==> src/rtl/bcd_digit_scanner_pkg.sv <==
// Shared definitions for the multiplexed BCD display scan stage.
package bcd_digit_scanner_pkg;

  localparam int BCD_W   = 4;
  localparam int BCD_MAX = 9;

  typedef logic [BCD_W-1:0] bcd_t;

  // Code driven on bcd while nothing meaningful is selected (reset).
  localparam bcd_t BCD_BLANK = '0;

  function automatic logic bcd_valid(input bcd_t d);
    return d <= bcd_t'(BCD_MAX);
  endfunction

endpackage

==> src/rtl/bcd_digit_scanner_scan_prescaler.sv <==
// Slot/digit counters for the display scan. Strobes describe the upcoming edge
// so the parent can register outputs that line up with the counter state.
module scan_prescaler #(
  parameter int NUM_DIGITS   = 4,
  parameter int PRESCALE     = 1000,
  parameter int BLANK_CYCLES = 16,
  localparam int IDX_W = (NUM_DIGITS > 1) ? $clog2(NUM_DIGITS) : 1,
  localparam int CNT_W = (PRESCALE > 1) ? $clog2(PRESCALE) : 1
) (
  input  logic             clk,
  input  logic             rst_n,
  output logic [IDX_W-1:0] idx_next,
  output logic             slot_start,
  output logic             show_phase,
  output logic             frame_wrap
);

  logic [CNT_W-1:0] cnt_q, cnt_d;
  logic [IDX_W-1:0] idx_q, idx_d;

  always_comb begin
    slot_start = (cnt_q == CNT_W'(PRESCALE - 1));
    frame_wrap = slot_start && (idx_q == IDX_W'(NUM_DIGITS - 1));
    cnt_d      = slot_start ? '0 : cnt_q + CNT_W'(1);
    idx_d      = idx_q;
    if (slot_start) begin
      idx_d = frame_wrap ? '0 : idx_q + IDX_W'(1);
    end
    show_phase = (cnt_d >= CNT_W'(BLANK_CYCLES));
    idx_next   = idx_d;
  end

  always_ff @(posedge clk or negedge rst_n) begin
    if (!rst_n) begin
      cnt_q <= '0;
      idx_q <= '0;
    end else begin
      cnt_q <= cnt_d;
      idx_q <= idx_d;
    end
  end

endmodule

==> src/rtl/bcd_digit_scanner.sv <==
// Multiplexed BCD scan stage: double-buffered display value committed at frame
// boundaries, per-slot blanking, invalid-digit and leading-zero suppression.
module bcd_digit_scanner
  import bcd_digit_scanner_pkg::*;
#(
  parameter int NUM_DIGITS   = 4,
  parameter int PRESCALE     = 1000,
  parameter int BLANK_CYCLES = 16
) (
  input  logic                        clk,
  input  logic                        rst_n,
  input  logic                        load_valid,
  output logic                        load_ready,
  input  logic [BCD_W*NUM_DIGITS-1:0] load_digits,
  input  logic                        blank_leading,
  output logic [BCD_W-1:0]            bcd,
  output logic [NUM_DIGITS-1:0]       digit_en,
  output logic                        frame_tick
);

  localparam int IDX_W = (NUM_DIGITS > 1) ? $clog2(NUM_DIGITS) : 1;

  logic [IDX_W-1:0] idx_next;
  logic             slot_start, show_phase, frame_wrap;

  scan_prescaler #(
    .NUM_DIGITS  (NUM_DIGITS),
    .PRESCALE    (PRESCALE),
    .BLANK_CYCLES(BLANK_CYCLES)
  ) u_prescaler (
    .clk       (clk),
    .rst_n     (rst_n),
    .idx_next  (idx_next),
    .slot_start(slot_start),
    .show_phase(show_phase),
    .frame_wrap(frame_wrap)
  );

  bcd_t [NUM_DIGITS-1:0] active_q, active_d;
  bcd_t [NUM_DIGITS-1:0] pending_q, pending_d;
  logic                  pending_full_q, pending_full_d;
  bcd_t                  bcd_q, bcd_d;
  logic [NUM_DIGITS-1:0] digit_en_q, digit_en_d;
  logic                  frame_tick_q, frame_tick_d;
  logic [NUM_DIGITS-1:0] lead_zero;
  logic                  zero_run;
  logic                  load_accept, commit, suppress;

  always_comb begin
    load_accept    = load_valid && !pending_full_q;
    commit         = frame_wrap && pending_full_q;
    active_d       = commit ? pending_q : active_q;
    pending_d      = load_accept ? load_digits : pending_q;
    pending_full_d = load_accept || (pending_full_q && !commit);
    frame_tick_d   = frame_wrap;
  end

  // lead_zero[i]: digit i and every digit above it are zero.
  always_comb begin
    zero_run  = 1'b1;
    lead_zero = '0;
    for (int i = NUM_DIGITS - 1; i >= 0; i--) begin
      zero_run     = zero_run && (active_d[i] == BCD_BLANK);
      lead_zero[i] = zero_run;
    end
  end

  // active only changes on a frame wrap, which is also a slot start, so the
  // digit code needs refreshing only when a new slot begins.
  always_comb begin
    bcd_d      = slot_start ? active_d[idx_next] : bcd_q;
    suppress   = !bcd_valid(bcd_d) ||
                 (blank_leading && (idx_next != '0) && lead_zero[idx_next]);
    digit_en_d = (show_phase && !suppress) ? (NUM_DIGITS'(1) << idx_next) : '0;
  end

  always_ff @(posedge clk or negedge rst_n) begin
    if (!rst_n) begin
      active_q       <= '0;
      pending_q      <= '0;
      pending_full_q <= 1'b0;
      bcd_q          <= BCD_BLANK;
      digit_en_q     <= '0;
      frame_tick_q   <= 1'b0;
    end else begin
      active_q       <= active_d;
      pending_q      <= pending_d;
      pending_full_q <= pending_full_d;
      bcd_q          <= bcd_d;
      digit_en_q     <= digit_en_d;
      frame_tick_q   <= frame_tick_d;
    end
  end

  assign load_ready = !pending_full_q;
  assign bcd        = bcd_q;
  assign digit_en   = digit_en_q;
  assign frame_tick = frame_tick_q;

endmodule

==> config.mk <==
export PLATFORM = asap7
export DESIGN_NAME = bcd_digit_scanner
export DESIGN_NICKNAME = d
export VERILOG_FILES = /design/src/rtl/bcd_digit_scanner_pkg.sv /design/src/rtl/bcd_digit_scanner_scan_prescaler.sv /design/src/rtl/bcd_digit_scanner.sv
export SDC_FILE = /design/constraint.sdc
export NUM_CORES = 1
export LEC_CHECK = 0
export BUFFER_PORTS_ARGS = -buffer_cell BUFx2_ASAP7_75t_R
export CAP_MARGIN = 20
export CORE_ASPECT_RATIO = 0.75
export CORE_UTILIZATION = 50
export CORNER = BC
export DETAILED_ROUTE_END_ITERATION = 7
export GPL_TIMING_DRIVEN = 0
export PLACE_DENSITY = 0.71
export RECOVER_POWER = 100
export SKIP_LAST_GASP = 1
export SLEW_MARGIN = 20
export SYNTH_ARGS = -nofsm -noshare
export SYNTH_HDL_FRONTEND = slang
export SYNTH_SLANG_ARGS = --single-unit
==> constraint.sdc <==
# times in ps, capacitances in fF
create_clock -name clk -period 285 [get_ports clk]
set_input_delay 85.5 -clock clk [delete_from_list [all_inputs] [get_ports clk]]
set_output_delay 85.5 -clock clk [all_outputs]
set_load 3 [all_outputs]
Yosys cells after proc, flatten, opt, wreduce, memory -nomap -nowiden. Cells that the tools add are included. Widths: inputs -> output; s select.

$add $sub $neg: 2. Muxes and demuxes: 10. Equal/unequal tests: 2. Shift operators: 1. Order comparisons: 3. Reduce and logical (&&, ||, !) cells: 21.

Operator list (number): $logic_not 4->1 (4); $mux 16 (1); $mux 4 (3); $add 10x1->10 const B (1); $eq 10x10->1 const B (1); $ge 10x5->1 const B (1); $logic_and 1x1->1 (10); $mux 10 (1); $bmux 4 s2 (1); $le 4x4->1 const B (1); $logic_not 1->1 (4); $mux 2 (2); $shl 1x2->4 const A (1); $lt 2x3->1 const B (1); $add 2x1->2 const B (1); $bmux 1 s2 (1); $eq 2x2->1 const B (1); $logic_or 1x1->1 (2); $reduce_bool 2->1 (1); $mux 1 (1).

Output and inout bits: 10. Logic and storage cells: 53. Register bits after elaboration: 54. Input port bits: 20.

Logic depth before layout (Yosys ltp). Gate-level depths: netlist of the first run.

Depth after elaboration: 15. Depth in mapped cells: 10. Mapped depth without buffers: 8.

Modules after synthesis. From an unflattened synthesis of the first run, not the netlist that was laid out.

Cell total of the unflattened synthesis: 255. Area total of the unflattened synthesis: 40.255 um^2.

By module, submodules not included: bcd_digit_scanner (area each 30.458 um^2, cells each 193, seq. area each 15.921 um^2, instances 1); scan_prescaler (area each 9.798 um^2, cells each 62, seq. area each 4.549 um^2, instances 1).

Least setup slack after synthesis of the first run. Ideal clock, no wire load.

Path type: reg2reg. Start point: register u_prescaler.cnt_q[6]. End point: register digit_en_q[3] (netlist: digit_en[3]). Arrival: 256.1 ps. Library setup time: 14.9 ps. Data required time: 270.1 ps. Clock period less this slack: 271.0 ps. Cell stages (with the launch flop): 10. Slack: 14.0 ps. Buffers on the path: 1. Cell sequence: DFFASRHQNx1 > OR3x2 > OR5x2 > BUFx6f > AND2x2 > AO21x1 > AND5x1 > OAI21x1 > OA21x2 > AND4x2.

Cells in the longest elaborated chain, start to end: 15. Elaborated cells between the ends (all ways): 31.

RTL lines: from (decl) (line bcd_digit_scanner_scan_prescaler.sv:18) `logic [CNT_W-1:0] cnt_q, cnt_d;`; from (signal assigned) (line bcd_digit_scanner_scan_prescaler.sv:38) `cnt_q <= cnt_d;`; parallel branches: the longest is 14 deep, another holds $le 4x4->1; $mux 4 (*) (line bcd_digit_scanner.sv:74) `digit_en_d = (show_phase && !suppress) ? (NUM_DIGITS'(1) << idx_next) : '0;`; via digit_en_d[3] (line bcd_digit_scanner.sv:43) `logic [NUM_DIGITS-1:0] digit_en_q, digit_en_d;`; to (signal assigned) (line bcd_digit_scanner.sv:90) `digit_en_q <= digit_en_d;`; to (decl) (line bcd_digit_scanner.sv:43).

Mark *: on every way through the listed nets, which the timed path passes. The select of a mux whose other input is x is not followed. A chain may end at the register's enable or synchronous reset.

Worst setup path after layout of the first run.
Start point: register u_prescaler.idx_q[1]. End point: register digit_en_q[3] (netlist: digit_en[3]).

Cells in the longest elaborated chain, start to end: 15. Elaborated cells between the ends (all ways): 29.

RTL lines: from (decl) (line bcd_digit_scanner_scan_prescaler.sv:19) `logic [IDX_W-1:0] idx_q, idx_d;`; from (signal assigned) (line bcd_digit_scanner_scan_prescaler.sv:39) `idx_q <= idx_d;`; parallel branches: the longest is 14 deep, another holds $le 4x4->1; $mux 4 (*) (line bcd_digit_scanner.sv:74); via digit_en_d[3] (line bcd_digit_scanner.sv:43).

Marks and branches as above.

==> summary.md, run 1 <==
| Metric | Value |
|---|---|
| Sort of element at the end of the critical path | `register` |
| Simple-Gate Fraction of Synth Area | `23.7%` |
| Outcome | `completed` |
| Internal cell power | `0.261 mW` |
| Total wire length after detailed routing | `682 um` |
| Tightest hold margin | `43.4 ps` |
| Post-layout net count | `374` |
| Relative slew slack | `41.9%` |
| Synthesis-to-layout area growth | `19.7%` |
| Grt ovf | `0` |
| Reg clk slew, reported paths | `34 ps` |
| Leakage power figure | `23.6 nW` |
| Length of routed M4 wiring | `63 um` |
| YS warnings | `1` |
| Sequential share of power | `56.2%` |
| Source-to-sink clock delay at the later pin of the worst-skew pair | `43 ps` |
| Sequential cell area | `20.5 um2` |
| Hold path cells | `1` |
| Critical-path cell with the highest stage delay | `DFFASRHQNx1_ASAP7_75t_R` |
| Instance count on the critical path | `10` |
| Distinct cell type count after synthesis | `37` |
| Final Setup Violations | `0` |
| Global routing usage summed across all routing layers | `7.52%` |
| Slowest stage delay, CP | `48 ps` |
| Path depth of the worst reg2reg path | `10` |
| Via count of the routed design | `2,614` |
| Number of cells produced by synthesis | `252` |
| Floorplan core area | `74.0 um2` |
| Top cell by count, worst path | `BUFx3_ASAP7_75t_R` |
| H-tree levels | `2` |
| DRC violation count after routing | `0` |
| Netlist Area Pre-Place | `38.9 um2` |
| Number of top-level pins | `30` |
| # port buffers | `29` |
| Worst Path Required | `317 ps` |
| Starting density of the core | `52.5%` |
| Combinational family with the most area after synthesis | `simple AND/OR/NAND/NOR gates` |
| Maximum net fanout on the critical path | `10` |
| Antenna fix cells | `0` |
| Category of the worst setup path launch point | `register` |
| Pwr/cell area | `8160 nW/um2` |
| Unrepaired setup endpoints after global routing | `false` |
| Combinational share of power | `10.1%` |
| Total buffers and inverters traversed by the critical path | `3` |
| Switching power as a share of total power | `31.2%` |
| Largest net degree at the start of global routing | `55` |
| Net switching power of the design | `0.118 mW` |
| Die X-Extent | `12.2 um` |
| Total Die Area | `117 um2` |
| Drt wl/cell | `1.67 um` |
| Upper clock frequency limit | `3.57 GHz` |
| Uppermost layer routed | `M5` |
| Crit path max-delay family | `simple AND/OR/NAND/NOR gates` |
| Endpoint arrival time on the critical path | `312 ps` |
| Post-layout min period | `280 ps` |
| Wire length of the first global-routing pass | `1.12 mm` |
| Row cnt | `27` |
| Synthesized-area fraction occupied by ao, oa, aoi and oai cells | `16.0%` |
| Drt first-iter violations | `96` |
| Via count of the first global-routing pass | `2,309` |
| Maximum vdd ir drop | `2.23 mV` |
| Final Hold Fails | `0` |
| Max Root-Sink Buffers | `2` |
| Vias per Instance | `6.41` |
| M3 layer wire length in the routed design | `297 um` |
| Die height | `9.64 um` |
| Synth Area per Inst | `0.154 um2` |
| Number of register bits inferred by synthesis | `54` |
| First-pass detailed-route iteration total | `4` |
| Clock buffer count from CTS | `5` |
| Share of the clock period used by the worst path after layout | `98.3%` |
| Number of clock sinks | `54` |
| Final HPWL from detailed placement | `508 um` |
| CTS tree | `done` |
| Power share of the clock group | `33.7%` |
| R2R Setup Slk | `5 ps` |
| Actual slew at the worst max-slew pin | `186 ps` |
| Fraction of the mapped netlist area in adder cells | `0%` |
| Crit Path Class | `register to register` |
| Antenna Nets Post-Route | `0` |
| Class of the tightest hold or removal check | `register to register` |
| Share of the yosys chip area belonging to registers | `52.7%` |
| Cells along the critical path | `BUFx3 -> NOR3x1 -> AND5x1 -> BUFx3 -> BUFx3 -> AOI211x1 -> OAI21x1 -> AO22x1 -> AO21x2 -> AND4x2` |
| Fill cell total of the finished layout | `420` |
| M2 routed wirelength after detailed routing | `306 um` |
| Total count of max-transition violations in the final report | `0` |
| Gp weighted congestion | `0.593` |
| Share of final-layout standard cells stronger than drive strength 1 | `31.6%` |
| Cell Count Post-Placement | `388` |
| Worst clock skew | `5.16 ps` |
| Clk root buf | `BUFx2_ASAP7_75t_R` |
| Post-route non-filler standard cell count | `408` |
| Xor and xnor area share after synthesis | `2.06%` |
| Area of combinational cells with multiple inputs | `16.2 um2` |
| Max-cap violation count | `0` |
## metal layers
metal  up-vias  GRT usage, %
M3         148          13.1
M1         993             -
M2        1456          19.7
M4          17          2.30
M7           -             0
M5           0          1.99
M6           0             0
## state kept, by name (all words and copies together) (netlist names)
signal             cells
frame_tick             1
digit_en               4
pending_full_q         1
pending_q             16
active_q              16
bcd                    4
u_prescaler.cnt_q     10
u_prescaler.idx_q      2
## power by group through the flow
stage	clock, mW	combinational (mW)	sequential (mW)
floorplan	0	0.0255	0.217
global placement	0	0.0374	0.219
detailed placement	0	0.0380	0.219
CTS	0.130	0.0380	0.213
global route	0.137	0.0407	0.214
finish	0.128	0.0382	0.213
## path summary, 6_finish.rpt
path | start | end
min in group asynchronous | rst_n | pending_q[5]$_DFFE_PN0P_
max in group asynchronous | rst_n | u_prescaler.cnt_q[6]$_DFF_PN0_
hold reg to reg | pending_q[0]$_DFFE_PN0P_ | active_q[0]$_DFF_PN0_
hold / removal | pending_q[0]$_DFFE_PN0P_ | active_q[0]$_DFF_PN0_
setup / recovery | u_prescaler.idx_q[1]$_DFF_PN0_ | digit_en[3]$_DFF_PN0_
setup reg to reg | u_prescaler.idx_q[1]$_DFF_PN0_ | digit_en[3]$_DFF_PN0_
## per-stage QoR
step	area, um2	utilization (%)	worst slack (ps)	setup TNS (ps)	power (mW)
floorplan	41.2	-	14.0	0	0.243
global placement	44.9	60.6	-2.67	-5.27	0.257
detailed placement	44.9	60.6	-1.52	-2.92	0.257
CTS	45.9	62.1	1.01	0	0.381
global route	46.5	62.8	0.236	0	0.391
finish	46.5	62.8	4.77	0	0.379
## area by class of cell
class	count	area share (%)
Buffer	12	2.32
Clock buffer	6	1.16
Clock inverter	1	0.157
Inverter	25	2.35
Multi-Input combinational cell	160	34.7
Sequential cell	54	44.0
Tap cell	54	3.39
Tie cell	54	5.08
Timing Repair Buffer	42	6.80
## kinds of logic (layout without fill, tap and decap cells)
family / after synthesis / after routing
AO/OA/AOI/OAI: 57 / 57
flip-flops: 54 / 54
AND/OR/NAND/NOR: 98 / 98
buffers and inverters: 37 / 86
other: 1 / 54
XOR/XNOR: 5 / 5
## repair_timing
action                                  CTS  global route
resized for setup                         1             2
endpoints found under the setup margin    2             4
hold buffers                              0             0
setup buffers                             5             8
pin swaps                                 2             3
## synthesized netlist by cell type
cell                     count  area share (%)
DFFASRHQNx1_ASAP7_75t_R     54              53
INVx1_ASAP7_75t_R           25             2.8
AND2x2_ASAP7_75t_R          23             5.2
AO21x1_ASAP7_75t_R          22             5.0
NOR2x1_ASAP7_75t_R          20             4.5
NAND2x1_ASAP7_75t_R         12             2.7
AOI21x1_ASAP7_75t_R         10             3.0
OR3x1_ASAP7_75t_R           10             2.3
AND3x1_ASAP7_75t_R           9             2.0
BUFx2_ASAP7_75t_R            9             1.7
OA21x2_ASAP7_75t_R           8             2.1
OAI21x1_ASAP7_75t_R          7             2.1
OR2x2_ASAP7_75t_R            4            0.90
AND4x1_ASAP7_75t_R           3            0.79
AND5x1_ASAP7_75t_R           3            0.90
NOR3x1_ASAP7_75t_R           3             1.2
OR4x1_ASAP7_75t_R            3            0.79
XNOR2x2_ASAP7_75t_R          3             1.2
AND3x2_ASAP7_75t_R           2            0.53
AND4x2_ASAP7_75t_R           2            0.60
AOI211x1_ASAP7_75t_R         2            0.90
BUFx6f_ASAP7_75t_R           2            0.75
XOR2x2_ASAP7_75t_R           2            0.83
AND2x4_ASAP7_75t_R           1            0.38
AO21x2_ASAP7_75t_R           1            0.26
AO221x1_ASAP7_75t_R          1            0.38
AO222x2_ASAP7_75t_R          1            0.45
AO22x2_ASAP7_75t_R           1            0.38
AO32x1_ASAP7_75t_R           1            0.30
AOI221x1_ASAP7_75t_R         1            0.53
BUFx3_ASAP7_75t_R            1            0.23
OA211x2_ASAP7_75t_R          1            0.30
OA22x2_ASAP7_75t_R           1            0.38
OR3x2_ASAP7_75t_R            1            0.26
OR5x1_ASAP7_75t_R            1            0.30
OR5x2_ASAP7_75t_R            1            0.34
TIEHIx1_ASAP7_75t_R          1            0.11
## cells in the final DEF, fill, tap and decap left out, types with 9 or more instances in the layout
master / instances
NAND2x1_ASAP7_75t_R: 12
NOR2x1_ASAP7_75t_R: 20
BUFx3_ASAP7_75t_R: 11
AND3x1_ASAP7_75t_R: 9
OR3x1_ASAP7_75t_R: 10
AOI21x1_ASAP7_75t_R: 10
TIEHIx1_ASAP7_75t_R: 54
AND2x2_ASAP7_75t_R: 24
AO21x1_ASAP7_75t_R: 22
DFFASRHQNx1_ASAP7_75t_R: 54
INVx1_ASAP7_75t_R: 25
BUFx2_ASAP7_75t_R: 46
No activity file was read; power rests on OpenSTA's default activity.
==> run 2: changes to the inputs <==
--- a/config.mk
+++ b/config.mk
@@ -5,6 +5,7 @@
 export SDC_FILE = /design/constraint.sdc
 export NUM_CORES = 1
 export LEC_CHECK = 0
+export ABC_AREA = 1
 export BUFFER_PORTS_ARGS = -buffer_cell BUFx2_ASAP7_75t_R
 export CAP_MARGIN = 20
 export CORE_ASPECT_RATIO = 0.75
==> summary.md, run 2 <==
| Metric | Value |
|---|---|
| Maximum net fanout on the critical path | `4` |
| Number of top-level pins | `30` |
| Number of cells produced by synthesis | `304` |
| Final instance area | `51.9 um2` |
| DRC violation count after routing | `0` |
| Via count of the first global-routing pass | `2,638` |
| Distinct cell type count after synthesis | `28` |
| Source-to-sink clock delay at the later pin of the worst-skew pair | `45 ps` |
| Final Hold Fails | `0` |
| Largest registers | `active_q: 16 flops, pending_q: 16 flops, u_prescaler.cnt_q: 10 flops` |
| Sort of element at the end of the critical path | `register` |
| Final Setup Violations | `0` |
| Count of buffers added by post-CTS timing repair for setup | `0` |
| Worst clock skew | `3.89 ps` |
| Share of final-layout standard cells stronger than drive strength 1 | `21.3%` |
| Cells along the critical path | `NOR2x2 -> NAND2x1 -> NOR2x2 -> NAND3x1 -> BUFx3 -> OAI21x1 -> NAND2x1 -> NAND2x1 -> NAND3x1 -> OAI21x1 -> AOI21x1 -> NOR3x1` |
| Hold-fix buffers, CTS | `0` |
| Floorplan core area | `84.6 um2` |
| Synthesis-to-layout area growth | `17.0%` |
| Total Die Area | `131 um2` |
| Commonest non-fill, non-tap cells in the layout | `DFFASRHQNx1_ASAP7_75t_R, TIEHIx1_ASAP7_75t_R, INVx1_ASAP7_75t_R` |
| Uppermost layer routed | `M5` |
| Drt first-iter violations | `49` |
| Total count of max-transition violations in the final report | `0` |
| Reg clk slew, reported paths | `24 ps` |
| Critical-path cell with the highest stage delay | `DFFASRHQNx1_ASAP7_75t_R` |
| Die X-Extent | `12.9 um` |
| Async SR Flop Fraction | `100%` |
| Number of clock sinks | `54` |
| Slowest stage delay, CP | `56 ps` |
| Share of the yosys chip area belonging to registers | `46.2%` |
| Total wire length after detailed routing | `760 um` |
| Largest net degree at the start of global routing | `55` |
| M2 routed wirelength after detailed routing | `334 um` |
| Number of register bits inferred by synthesis | `54` |
| Max Root-Sink Buffers | `2` |
| Final HPWL from detailed placement | `583 um` |
| Top cell by count, worst path | `NAND2x1_ASAP7_75t_R` |
| Antenna Nets Post-Route | `0` |
| Post-cts resize count | `0` |
| Fill cell total of the finished layout | `470` |
| Category of the worst setup path launch point | `register` |
| H-tree levels | `2` |
| TNS Setup | `0 ps` |
| Global routing usage summed across all routing layers | `7.40%` |
| Yosys top cell area share | `46.2%` |
| Synth Area per Inst | `0.146 um2` |
| Row cnt | `29` |
| Biggest area contributors in the synthesized netlist | `DFFASRHQNx1_ASAP7_75t_R, OAI21x1_ASAP7_75t_R, NAND2x1_ASAP7_75t_R` |
| Grt ovf | `0` |
| Upper clock frequency limit | `3.70 GHz` |
| Netlist Area Pre-Place | `44.3 um2` |
| Die height | `10.2 um` |
| Vias per Instance | `6.04` |
| Endpoint arrival time on the critical path | `308 ps` |
| Actual slew at the worst max-slew pin | `182 ps` |
| Length of routed M4 wiring | `60 um` |
| Clock buffer count from CTS | `5` |
| Gp weighted congestion | `0.560` |
| Leakage power figure | `25.6 nW` |
| Pwr/cell area | `7710 nW/um2` |
| Most common flop cell mapped by yosys | `DFFASRHQNx1_ASAP7_75t_R` |
| Post-layout power | `0.400 mW` |
| Clk root buf | `BUFx4_ASAP7_75t_R` |
| Drt wl/cell | `1.65 um` |
| Tightest hold margin | `39.2 ps` |
| Max-cap violation count | `0` |
| Post-layout net count | `422` |
| Outcome | `completed` |
| Most instantiated library cell after synthesis | `DFFASRHQNx1_ASAP7_75t_R` |
| Library cell occupying the most area in the post-synthesis netlist | `DFFASRHQNx1_ASAP7_75t_R` |
| First-pass detailed-route iteration total | `4` |
| Post-layout min period | `270 ps` |
| M3 layer wire length in the routed design | `346 um` |
| Commonest cells in the netlist | `DFFASRHQNx1_ASAP7_75t_R, INVx1_ASAP7_75t_R, NAND2x1_ASAP7_75t_R, NOR2x1_ASAP7_75t_R, OAI21x1_ASAP7_75t_R` |
| Final core utilization | `61.3%` |
| Class of the tightest hold or removal check | `register to register` |
| Unrepaired setup endpoints after global routing | `false` |
| Worst Path Required | `323 ps` |
| YS warnings | `1` |
| Cell area reported after detailed placement | `50.4 um2` |
| Maximum vdd ir drop | `3.08 mV` |
| # port buffers | `29` |
| Relative slew slack | `43.2%` |
| Starting density of the core | `52.4%` |
| Share of the clock period used by the worst path after layout | `94.8%` |
| Wire length of the first global-routing pass | `1.23 mm` |
| Antenna fix cells | `0` |
| CTS tree | `done` |
| Crit Path Class | `register to register` |
| Via count of the routed design | `2,786` |
run 2: cell count changes after synthesis, moves of 6 or more:
cell,before,now
NAND3x1_ASAP7_75t_R,0,13
NAND2x1_ASAP7_75t_R,12,33
NOR2x1_ASAP7_75t_R,20,33
OR3x1_ASAP7_75t_R,10,1
INVx1_ASAP7_75t_R,25,52
AND3x1_ASAP7_75t_R,9,1
OAI21x1_ASAP7_75t_R,7,29
NOR3x1_ASAP7_75t_R,3,10
NOR2x2_ASAP7_75t_R,0,6
AND2x2_ASAP7_75t_R,23,8
run 2: area by class of cell:
type	count	area, um2	area share (%)
buffer	8	0.714	1.38
clock inverter	2	0.160	0.309
inverter	56	2.51	4.84
tie	54	2.36	4.55
clock buffer	6	0.583	1.12
multi-input combinational	185	20.4	39.4
tap	58	1.69	3.26
timing repair buffer	38	2.93	5.65
sequential	54	20.5	39.5
run 2: path summary, 6_finish.rpt:
| path | cells after the start | to | start | slack, ps |
|---|---|---|---|---|
| worst max-delay path | 12 | digit_en[0]$_DFF_PN0_ | u_prescaler.cnt_q[0]$_DFF_PN0_ | 15 |
| min in group asynchronous | 1 | u_prescaler.cnt_q[0]$_DFF_PN0_ | rst_n | 71 |
| worst min register to register | 0 | u_prescaler.cnt_q[0]$_DFF_PN0_ | u_prescaler.cnt_q[0]$_DFF_PN0_ | 39 |
| worst min-delay path | 0 | u_prescaler.cnt_q[0]$_DFF_PN0_ | u_prescaler.cnt_q[0]$_DFF_PN0_ | 39 |
| max in group asynchronous | 1 | bcd[0]$_DFF_PN0_ | rst_n | 175 |
| worst max register to register | 12 | digit_en[0]$_DFF_PN0_ | u_prescaler.cnt_q[0]$_DFF_PN0_ | 15 |
run 2: metal layers:
layer | GRT usage [%] | up-vias
M4 | 2.35 | 20
M3 | 13.7 | 106
M6 | 0 | 0
M5 | 1.57 | 0
M2 | 18.6 | 1572
M7 | 0 | -
M1 | - | 1088
run 2: cells by family after synthesis:
logic type	Yosys count	share of synthesized area (%)
xor+xnor	3	1.09
buf+inv	64	7.27
compound gates	70	17.0
simple gates	112	28.4
other cells	1	0.0987
flops	54	46.2
run 2: stage by stage:
| stage | worst slack, ps | std cells |
|---|---|---|
| 2_1_floorplan | 33.9 | 357 |
| 3_3_place_gp | 10.7 | 444 |
| 3_5_place_dp | 9.70 | 444 |
| 4_1_cts | 7.18 | 452 |
| 5_1_grt | 6.14 | 461 |
| 6_report | 14.7 | 461 |
run 2: power by group:
part	total [mW]	leakage, nW	internal, mW	switching, mW
registers	0.213	5.84	0.201	0.0122
logic	0.0438	19.2	0.0189	0.0249
clock network	0.143	0.538	0.0512	0.0921
run 2: worst max-delay path, delay by kind of cell, from the launching register on:
family	cells	cell delay, ps
buf+inv	1	21
flops	1	56
compound gates	3	45
simple gates	8	135
==> run 3: changes to the inputs <==
--- a/config.mk
+++ b/config.mk
@@ -15,6 +15,7 @@
 export GPL_TIMING_DRIVEN = 0
 export PLACE_DENSITY = 0.71
 export RECOVER_POWER = 100
+export REMOVE_ABC_BUFFERS = 1
 export SKIP_LAST_GASP = 1
 export SLEW_MARGIN = 20
 export SYNTH_ARGS = -nofsm -noshare
==> summary.md, run 3 (synthesis gave the netlist of run 2 again) <==
| Metric | Value |
|---|---|
| Synthesis-to-layout area growth | `15.0%` |
| Share of final-layout standard cells stronger than drive strength 1 | `17.7%` |
| CTS tree | `done` |
| Dpl ws | `-46.2 ps` |
| Final Hold Fails | `0` |
| Final Setup Violations | `0` |
| Post-route non-filler standard cell count | `447` |
| Row cnt | `29` |
| Endpoint arrival time on the critical path | `310 ps` |
| Unrepaired setup endpoints after global routing | `false` |
| Drt wl/cell | `1.59 um` |
| Largest registers | `active_q: 16 flops, pending_q: 16 flops, u_prescaler.cnt_q: 10 flops` |
| Largest net degree at the start of global routing | `55` |
| Cell area reported after detailed placement | `49.7 um2` |
| Hold path cells | `0` |
| Die height | `10.2 um` |
| Sequential cell area | `20.5 um2` |
| Drt first-iter violations | `48` |
| Total buffers and inverters traversed by the critical path | `1` |
| Upper clock frequency limit | `3.69 GHz` |
| Critical R2R Capture | `digit_en[1]$_DFF_PN0_` |
| Fill cell total of the finished layout | `464` |
| Pwr/cell area | `7790 nW/um2` |
| Share of the clock period used by the worst path after layout | `95.1%` |
| Slowest stage delay, CP | `59 ps` |
| Post-layout net count | `410` |
| Total Die Area | `131 um2` |
| Post-layout min period | `271 ps` |
| TNS Setup | `0 ps` |
| Top cell by count, worst path | `NAND2x1_ASAP7_75t_R` |
| H-tree levels | `2` |
| Max-cap violation count | `0` |
| Max Root-Sink Buffers | `2` |
| Beginning of the critical path | `u_prescaler.cnt_q[7]$_DFF_PN0_` |
| Total wire length after detailed routing | `711 um` |
| Via count of the routed design | `2,707` |
| Clk root buf | `BUFx4_ASAP7_75t_R` |
| Post-layout power | `0.397 mW` |
| # port buffers | `29` |
| Worst min-delay path startpoint | `u_prescaler.cnt_q[0]$_DFF_PN0_` |
| Crit path max-delay family | `simple AND/OR/NAND/NOR gates` |
| Wire length of the first global-routing pass | `1.19 mm` |
| Number of top-level pins | `30` |
| Actual slew at the worst max-slew pin | `179 ps` |
| Maximum net fanout on the critical path | `10` |
| Final instance area | `51.0 um2` |
| Gp weighted congestion | `0.544` |
| Class of the tightest hold or removal check | `register to register` |
| Worst R2R Start | `u_prescaler.cnt_q[7]$_DFF_PN0_` |
| R2R Setup Slk | `14 ps` |
| Maximum vdd ir drop | `2.90 mV` |
| Worst clock skew | `3.90 ps` |
| Vias per Instance | `6.06` |
| Crit Path Class | `register to register` |
| Cell Count Post-Placement | `436` |
| Number of clock sinks | `54` |
| Antenna Nets Post-Route | `0` |
| Sort of element at the end of the critical path | `register` |
| Leakage power figure | `24.1 nW` |
| Reg clk slew, reported paths | `20 ps` |
| Antenna fix cells | `0` |
| Clock buffer count from CTS | `5` |
| Grt ovf | `0` |
| Outcome | `completed` |
| Cells along the critical path | `NOR2x2 -> NAND3x2 -> NOR3x2 -> NAND2x1 -> BUFx6f -> NAND2x1 -> NAND2x1 -> NAND2x1 -> OAI21x1 -> NAND2x1 -> OAI21x1 -> NOR3x1` |
| Category of the worst setup path launch point | `register` |
| Worst Path Required | `324 ps` |
| Via count of the first global-routing pass | `2,482` |
| Post-route setup slack | `13.8 ps` |
| Floorplan core area | `84.6 um2` |
| Commonest non-fill, non-tap cells in the layout | `DFFASRHQNx1_ASAP7_75t_R, TIEHIx1_ASAP7_75t_R, INVx1_ASAP7_75t_R` |
| Global routing usage summed across all routing layers | `7.13%` |
| Worst Hold Endpoint | `u_prescaler.cnt_q[0]$_DFF_PN0_` |
| Path depth of the worst reg2reg path | `12` |
| Critical-path cell with the highest stage delay | `DFFASRHQNx1_ASAP7_75t_R` |
| Die X-Extent | `12.9 um` |
| Source-to-sink clock delay at the later pin of the worst-skew pair | `44 ps` |
| Starting density of the core | `52.4%` |
| First-pass detailed-route iteration total | `2` |
| Total count of max-transition violations in the final report | `0` |
| Area of combinational cells with multiple inputs | `20.8 um2` |
| DRC violation count after routing | `0` |
| Final HPWL from detailed placement | `513 um` |
| Relative slew slack | `44.0%` |
## run 3: cell types whose count changed in the layout (fill, tap and decap cells not counted), sizes merged
cell,delta
BUF,-14
INV,-2
NAND2,+1
NOR3,+1
## run 3: through the flow
stage | util (%) | hold WS [ps]
floorplan | - | 38.8
global placement | 58.8 | 40.3
detailed placement | 58.8 | 40.8
CTS | 60.3 | 38.9
global route | 60.3 | 39.9
finish | 60.3 | 38.9
## run 3: cell type report
class,count,area share (%)
Clock buffer,6,1.34
Tap cell,58,3.32
Timing Repair Buffer,32,4.86
Inverter,56,4.92
Sequential cell,54,40.2
Multi-Input combinational cell,187,40.7
Tie cell,54,4.64
## run 3: worst reg2reg max path: stages (launching register included)
cell                     delay, ps
DFFASRHQNx1_ASAP7_75t_R         59
NOR2x2_ASAP7_75t_R              22
NAND3x2_ASAP7_75t_R             25
NOR3x2_ASAP7_75t_R              21
NAND2x1_ASAP7_75t_R             21
BUFx6f_ASAP7_75t_R              21
NAND2x1_ASAP7_75t_R             12
NAND2x1_ASAP7_75t_R             16
NAND2x1_ASAP7_75t_R             11
OAI21x1_ASAP7_75t_R             11
NAND2x1_ASAP7_75t_R              9
OAI21x1_ASAP7_75t_R             21
NOR3x1_ASAP7_75t_R              19
## run 3: timing repair
action	4_1_cts	5_1_grt
setup buffers	2	1
hold endpoints to repair	0	0
resized for setup	2	0
pin swaps	2	0
cloned	2	0
hold buffers	0	0
setup endpoints to repair	6	4
## run 3: metal layers
metal	wire (um)	up-vias	global-route usage, %
M5	15	0	1.51
M7	0	-	0
M2	307	1487	18.2
M6	0	0	0
M4	67	20	2.26
M3	320	136	13.1
M1	-	1064	-
## run 3: worst max path at each step
stage                                       end  slack (ps)  depth (start not counted)
final                     digit_en[1]$_DFF_PN0_          14                         12
after global routing      digit_en[3]$_DFF_PN0_           2                         11
after CTS                 digit_en[2]$_DFF_PN0_           5                         10
after detailed placement  digit_en[2]$_DFF_PN0_         -46                         11
after global placement    digit_en[2]$_DFF_PN0_         -44                         11
after floorplan           digit_en[0]$_DFF_PN0_         -15                          9
## run 3: report_power, final
group          total, mW  switching (mW)  internal (mW)  leakage (nW)
Combinational     0.0433          0.0245         0.0188          17.7
Clock              0.140          0.0821         0.0583         0.533
Sequential         0.213          0.0123          0.201          5.84
Total              0.397           0.119          0.278          24.1
